==> config.mk <==
export PLATFORM = asap7
export DESIGN_NAME = zigzag_block_loader
export DESIGN_NICKNAME = d
export VERILOG_FILES = /design/src/rtl/zigzag_block_loader.sv
export SDC_FILE = /design/constraint.sdc
export NUM_CORES = 1
export LEC_CHECK = 0
export ABC_AREA = 0
export BUFFER_PORTS_ARGS = -buffer_cell BUFx4_ASAP7_75t_R
export CORE_UTILIZATION = 45
export CORNER = BC
export CTS_BUF_LIST = BUFx16f_ASAP7_75t_R
export DETAILED_ROUTE_END_ITERATION = 16
export PLACE_DENSITY = 0.7
export RECOVER_POWER = 25
export SYNTH_ARGS = -nofsm -noshare
export SYNTH_HDL_FRONTEND = slang
export SYNTH_SLANG_ARGS = --single-unit
==> constraint.sdc <==
# times in ps, capacitances in fF
create_clock -name clk -period 443 [get_ports clk]
set_input_delay 22.15 -clock clk [delete_from_list [all_inputs] [get_ports clk]]
set_output_delay 22.15 -clock clk [all_outputs]
set_load 1 [all_outputs]
==> src/rtl/zigzag_block_loader.sv <==
// Serial raster-order 4x4 coefficient loader that presents the block in zig-zag order with a non-zero count.
// Define ZZ_DOUBLE_BUFFER_EN for the two-bank build (fill bank + output bank, zero-bubble streaming).
module zigzag_block_loader #(
   parameter int WIDTH = 8
) (
   input  logic                  clk,
   input  logic                  rst,
   input  logic                  in_valid,
   output logic                  in_ready,
   input  logic [WIDTH-1:0]      in_coeff,
   input  logic                  abort,
   output logic                  out_valid,
   input  logic                  out_ready,
   output logic [16*WIDTH-1:0]   zz_bus,
   output logic [4:0]            nz_count
);

   function automatic logic [3:0] zz_pos(input logic [3:0] r);
      case (r)
         4'd0:  zz_pos = 4'd0;   4'd1:  zz_pos = 4'd1;
         4'd2:  zz_pos = 4'd5;   4'd3:  zz_pos = 4'd6;
         4'd4:  zz_pos = 4'd2;   4'd5:  zz_pos = 4'd4;
         4'd6:  zz_pos = 4'd7;   4'd7:  zz_pos = 4'd12;
         4'd8:  zz_pos = 4'd3;   4'd9:  zz_pos = 4'd8;
         4'd10: zz_pos = 4'd11;  4'd11: zz_pos = 4'd13;
         4'd12: zz_pos = 4'd9;   4'd13: zz_pos = 4'd10;
         4'd14: zz_pos = 4'd14;  default: zz_pos = 4'd15;
      endcase
   endfunction

   logic [3:0] cnt_q, cnt_d;
   logic [4:0] acc_q, acc_d;
   logic [3:0] pos;
   logic [4:0] nz_inc;

   assign pos    = zz_pos(cnt_q);
   assign nz_inc = {4'd0, |in_coeff};

`ifdef ZZ_DOUBLE_BUFFER_EN
   logic [15:0][WIDTH-1:0] fb_q, fb_d, ob_q, ob_d;
   logic                   fb_full_q, fb_full_d, ob_valid_q, ob_valid_d;
   logic [4:0]             ob_nz_q, ob_nz_d;
   logic                   handoff, ob_free;

   assign handoff   = ob_valid_q && out_ready;
   assign ob_free   = !ob_valid_q || handoff;
   assign in_ready  = !fb_full_q && !rst;
   assign out_valid = ob_valid_q;
   assign zz_bus    = ob_q;
   assign nz_count  = ob_nz_q;

   always_comb begin
      fb_d       = fb_q;
      ob_d       = ob_q;
      cnt_d      = cnt_q;
      acc_d      = acc_q;
      fb_full_d  = fb_full_q;
      ob_valid_d = ob_valid_q && !handoff;
      ob_nz_d    = ob_nz_q;
      if (abort) begin
         cnt_d     = 4'd0;
         acc_d     = 5'd0;
         fb_full_d = 1'b0;
      end else if (fb_full_q) begin
         if (ob_free) begin
            ob_d       = fb_q;
            ob_nz_d    = acc_q;
            ob_valid_d = 1'b1;
            fb_full_d  = 1'b0;
            acc_d      = 5'd0;
         end
      end else if (in_valid) begin
         fb_d[pos] = in_coeff;
         acc_d     = acc_q + nz_inc;
         cnt_d     = cnt_q + 4'd1;
         // Last coefficient goes straight to the output bank when it is free.
         if (cnt_q == 4'd15) begin
            if (ob_free) begin
               ob_d       = fb_d;
               ob_nz_d    = acc_d;
               ob_valid_d = 1'b1;
               acc_d      = 5'd0;
            end else begin
               fb_full_d  = 1'b1;
            end
         end
      end
   end

   always_ff @(posedge clk or posedge rst) begin
      if (rst) begin
         fb_q       <= '0;
         ob_q       <= '0;
         cnt_q      <= 4'd0;
         acc_q      <= 5'd0;
         fb_full_q  <= 1'b0;
         ob_valid_q <= 1'b0;
         ob_nz_q    <= 5'd0;
      end else begin
         fb_q       <= fb_d;
         ob_q       <= ob_d;
         cnt_q      <= cnt_d;
         acc_q      <= acc_d;
         fb_full_q  <= fb_full_d;
         ob_valid_q <= ob_valid_d;
         ob_nz_q    <= ob_nz_d;
      end
   end
`else
   typedef enum logic {FILL, FULL} state_t;
   state_t                 state_q, state_d;
   logic [15:0][WIDTH-1:0] zz_q, zz_d;

   assign in_ready  = (state_q == FILL) && !rst;
   assign out_valid = (state_q == FULL);
   assign zz_bus    = zz_q;
   assign nz_count  = acc_q;

   always_comb begin
      state_d = state_q;
      cnt_d   = cnt_q;
      acc_d   = acc_q;
      zz_d    = zz_q;
      if (abort) begin
         state_d = FILL;
         cnt_d   = 4'd0;
         acc_d   = 5'd0;
      end else begin
         case (state_q)
            FILL: if (in_valid) begin
               zz_d[pos] = in_coeff;
               acc_d     = acc_q + nz_inc;
               cnt_d     = cnt_q + 4'd1;
               if (cnt_q == 4'd15) state_d = FULL;
            end
            default: if (out_ready) begin
               state_d = FILL;
               cnt_d   = 4'd0;
               acc_d   = 5'd0;
            end
         endcase
      end
   end

   always_ff @(posedge clk or posedge rst) begin
      if (rst) begin
         state_q <= FILL;
         cnt_q   <= 4'd0;
         acc_q   <= 5'd0;
         zz_q    <= '0;
      end else begin
         state_q <= state_d;
         cnt_q   <= cnt_d;
         acc_q   <= acc_d;
         zz_q    <= zz_d;
      end
   end
`endif

endmodule

==> flow_metrics.py <==
metrics = {
    "die": {
        "pin_count": 148,
        "core_um2": 207.9,
        "dieArea_um2": 274.9,
        "std_cell_rows": 53,
        "start_util_pct": 46.02,
        "dieWidth_um": 16.58,
        "dieHeight_um": 16.58,
    },
    "sta": {
        "slew_headroom_pct": 27.30,
        "period_needed_ps": 230.9,
        "worst_slack_ps": 212.1,
        "slew_viol_final": 0,
        "finalSetupTns_ps": 0,
        "final-hold-violation-count": 0,
        "rsz0062_at_grt": "no",
        "setup_violations": 0,
        "holdWs_ps": 6.408,
        "max_freq_mhz": 4332,
        "tightest_slew_ps": 232.6,
        "post-route-period-util_pct": 52.11,
        "finClkSkew_ps": 5.838,
    },
    "grt": {
        "grt_pass1_vias": 6047,
        "grt_max_degree": 68,
        "overflow": 0,
        "grt_pass1_wl_mm": 3.211,
        "track_usage_pct": 9.151,
    },
    "worst_setup_path": {
        "path_max_fanout": 18,
        "critPathKind": "flip-flop to flip-flop",
        "rr_worst_depth": 4,
        "crit_family": "simple AND/OR/NAND/NOR gates",
        "crit_chain": "AND2x4 > AND4x1 > NAND2x1 > OA21x2",
        "crit_slowest_cell": "DFFASRHQNx1",
        "crit_path_max_incr_delay_ps": 66,
        "critPathRequiredTime_ps": 473,
        "path_depth": 4,
        "r2r-start": "out_valid",
        "r2r_slack_ps": 212,
        "worstSetupEndpoint": "zz_bus[25]",
        "critPathBufInv": 0,
        "crit_arrival_ps": 261,
        "worstSetupEndpointType": "flip-flop",
        "cp-start-kind": "flip-flop",
        "r2r_end": "zz_bus[25]",
        "startpoint": "out_valid",
    },
    "synthesis": {
        "synthXorXnorAreaFrac_pct": 0.1677,
        "synthAdderAreaFrac_pct": 0,
        "syn-cell-area_um2": 95.66,
        "syn_avg_cell_area_um2": 0.1460,
        "syn_inst": 655,
        "synth_seq_cells": 138,
        "synth_simple_gate_area_share_pct": 16.34,
        "ys_types": 29,
        "synth_comb_area_leader": "compound AO/OA/AOI/OAI gates",
        "synth_compound_area_share_pct": 17.21,
        "yosysSeqAreaShare_pct": 54.69,
        "ys_warn_count": 1,
    },
    "placement": {
        "place_ws_ps": 221.9,
        "place_area_um2": 115.2,
        "io_buffers": 147,
        "hpwl_mm": 1.400,
        "place_congestion": 0.5683,
    },
    "power": {
        "peakVddDrop_mv": 4.271,
        "powerDensity_nw_per_um2": 10370,
        "leakagePower_nw": 74.37,
    },
    "finish": {
        "antennaDiodeCount": 0,
        "fillers": 1134,
        "final_cell_mix": "BUFx4, INVx1, DFFASRHQNx1, TIEHIx1, OA21x2",
        "synthToLayoutAreaGrowth_pct": 28.34,
        "final_common_cell": "BUFx4",
        "drive_gt1_share_pct": 36.12,
        "nets": 933,
        "design_area_um2": 122.8,
    },
    "run": {
        "max_cap_viol_count": 0,
    },
    "route": {
        "wl_per_cell_um": 2.001,
        "drc_errors": 0,
        "wl_m3_um": 962,
        "wl_m2_um": 831,
        "drt-pass1-iter-count": 4,
        "routed_wl_mm": 2.079,
        "viasPerCell": 6.444,
        "antenna_left": 0,
        "dr_wl_m4_um": 233,
        "num_vias": 6695,
        "drt-initial-drc-count": 155,
    },
    "clock_tree": {
        "htreeDepth": 4,
        "cts.path.max_buffers": 2,
        "cts_tree": "built",
        "cts_buffers": 17,
        "cts_resized": 0,
        "cts.sinks": 138,
        "insertion_delay_ps": 48,
        "clkTransAtPathRegs_ps": 12,
        "root_buffer": "BUFx16f",
    },
    "min_path": {
        "hold_path_class": "input pin to flip-flop",
    },
    "run_status": {
        "status": "complete, no violations",
    },
}
==> per-layer routing <==
layer	part of all wire, %	GRT usage (%)
M2	40	22.48
M3	46	17.11
M4	11	3.489
M5	2.5	2.156
M6	0	0
M7	0	0
==> cells in the mapped netlist <==
master	n	area, um2
OR3x1	36	3.149
OA21x2	129	13.17
BUFx4f	5	0.5832
OR5x1	7	0.8165
BUFx12f	2	0.5249
AND2x4	1	0.1458
OA211x2	1	0.1166
XNOR2x2	1	0.1604
AND4x1	2	0.2041
NAND2x2	1	0.1458
BUFx2	11	0.8019
AO21x1	23	2.012
OR4x1	10	1.021
NOR2x2	4	0.5832
AO211x2	1	0.2333
AND5x1	1	0.1166
AOI21x1	1	0.1166
DFFASRHQNx1	138	52.31
NOR2x1	4	0.3499
INVx1	143	6.255
NAND2x1	87	7.611
TIEHIx1	1	0.04374
AND2x2	6	0.5249
BUFx6f	12	1.750
BUFx3	13	1.137
AO32x1	1	0.1166
OR2x2	6	0.5249
AND3x1	5	0.4374
AO31x2	3	0.6998
==> area by class of cell <==
cell class | instances | area [um2] | share of cell area [%]
Clock buffer | 17 | 5.453 | 4.442
Clock inverter | 15 | 1.997 | 1.627
Inverter | 143 | 6.255 | 5.095
Multi-Input combinational cell | 330 | 32.25 | 26.27
Sequential cell | 138 | 52.31 | 42.61
Tap cell | 106 | 3.091 | 2.518
Tie cell | 138 | 6.036 | 4.917
Timing Repair Buffer | 152 | 15.37 | 12.52
==> power by group <==
| group | switching [mW] | leakage [nW] | internal (mW) |
|---|---|---|---|
| clock | 0.242 | 6.58 | 0.371 |
| sequential | 0.0216 | 16.5 | 0.427 |
| combinational | 0.0952 | 51.3 | 0.116 |
| total | 0.359 | 74.4 | 0.914 |
==> worst min-delay path by stage <==
stage / from / endpoint / slack (ps) / cells past startpoint
detailed placement: rst / zz_bus[0] / 37 / 2
global placement: rst / zz_bus[0] / 37 / 2
global route: abort / out_valid / 5 / 3
finish: abort / out_valid / 6 / 3
CTS: abort / out_valid / 5 / 3
floorplan: out_ready / out_valid / 27 / 2
==> kinds of logic after synthesis <==
logic type                after synthesis
DFF                                   138
xor gates and xnor gates                1
buffers and inverters                 186
other                                   1
and+or+nand+nor                       170
AOI/OAI and AO/OA                     159
==> worst register-to-register path, stage delays in order, from the launching register on <==
cell         delay [ps]
DFFASRHQNx1          66
AND2x4               28
AND4x1               45
NAND2x1              51
OA21x2               24
==> timing repair <==
| item | 4_1_cts | 5_1_grt |
|---|---|---|
| hold buffers | 3 | 0 |
| setup buffers | 0 | 0 |
| endpoints found under the hold margin | 14 | 0 |
==> per-stage QoR <==
stage | util [%] | power [mW] | instances
6_report | 59.06 | 1.273 | 1039
3_3_place_gp | 55.40 | 0.6657 | 1004
3_5_place_dp | 55.40 | 0.6670 | 1004
5_1_grt | 59.06 | 1.307 | 1039
2_1_floorplan | - | 0.5859 | 792
4_1_cts | 59.09 | 1.279 | 1039
==> state kept, by name, indices dropped and copies added, names as in the netlist <==
| signal | flops |
|---|---|
| cnt_q | 4 |
| out_valid | 1 |
| nz_count | 5 |
| zz_bus | 128 |
Power figures use the tool's default switching activity.
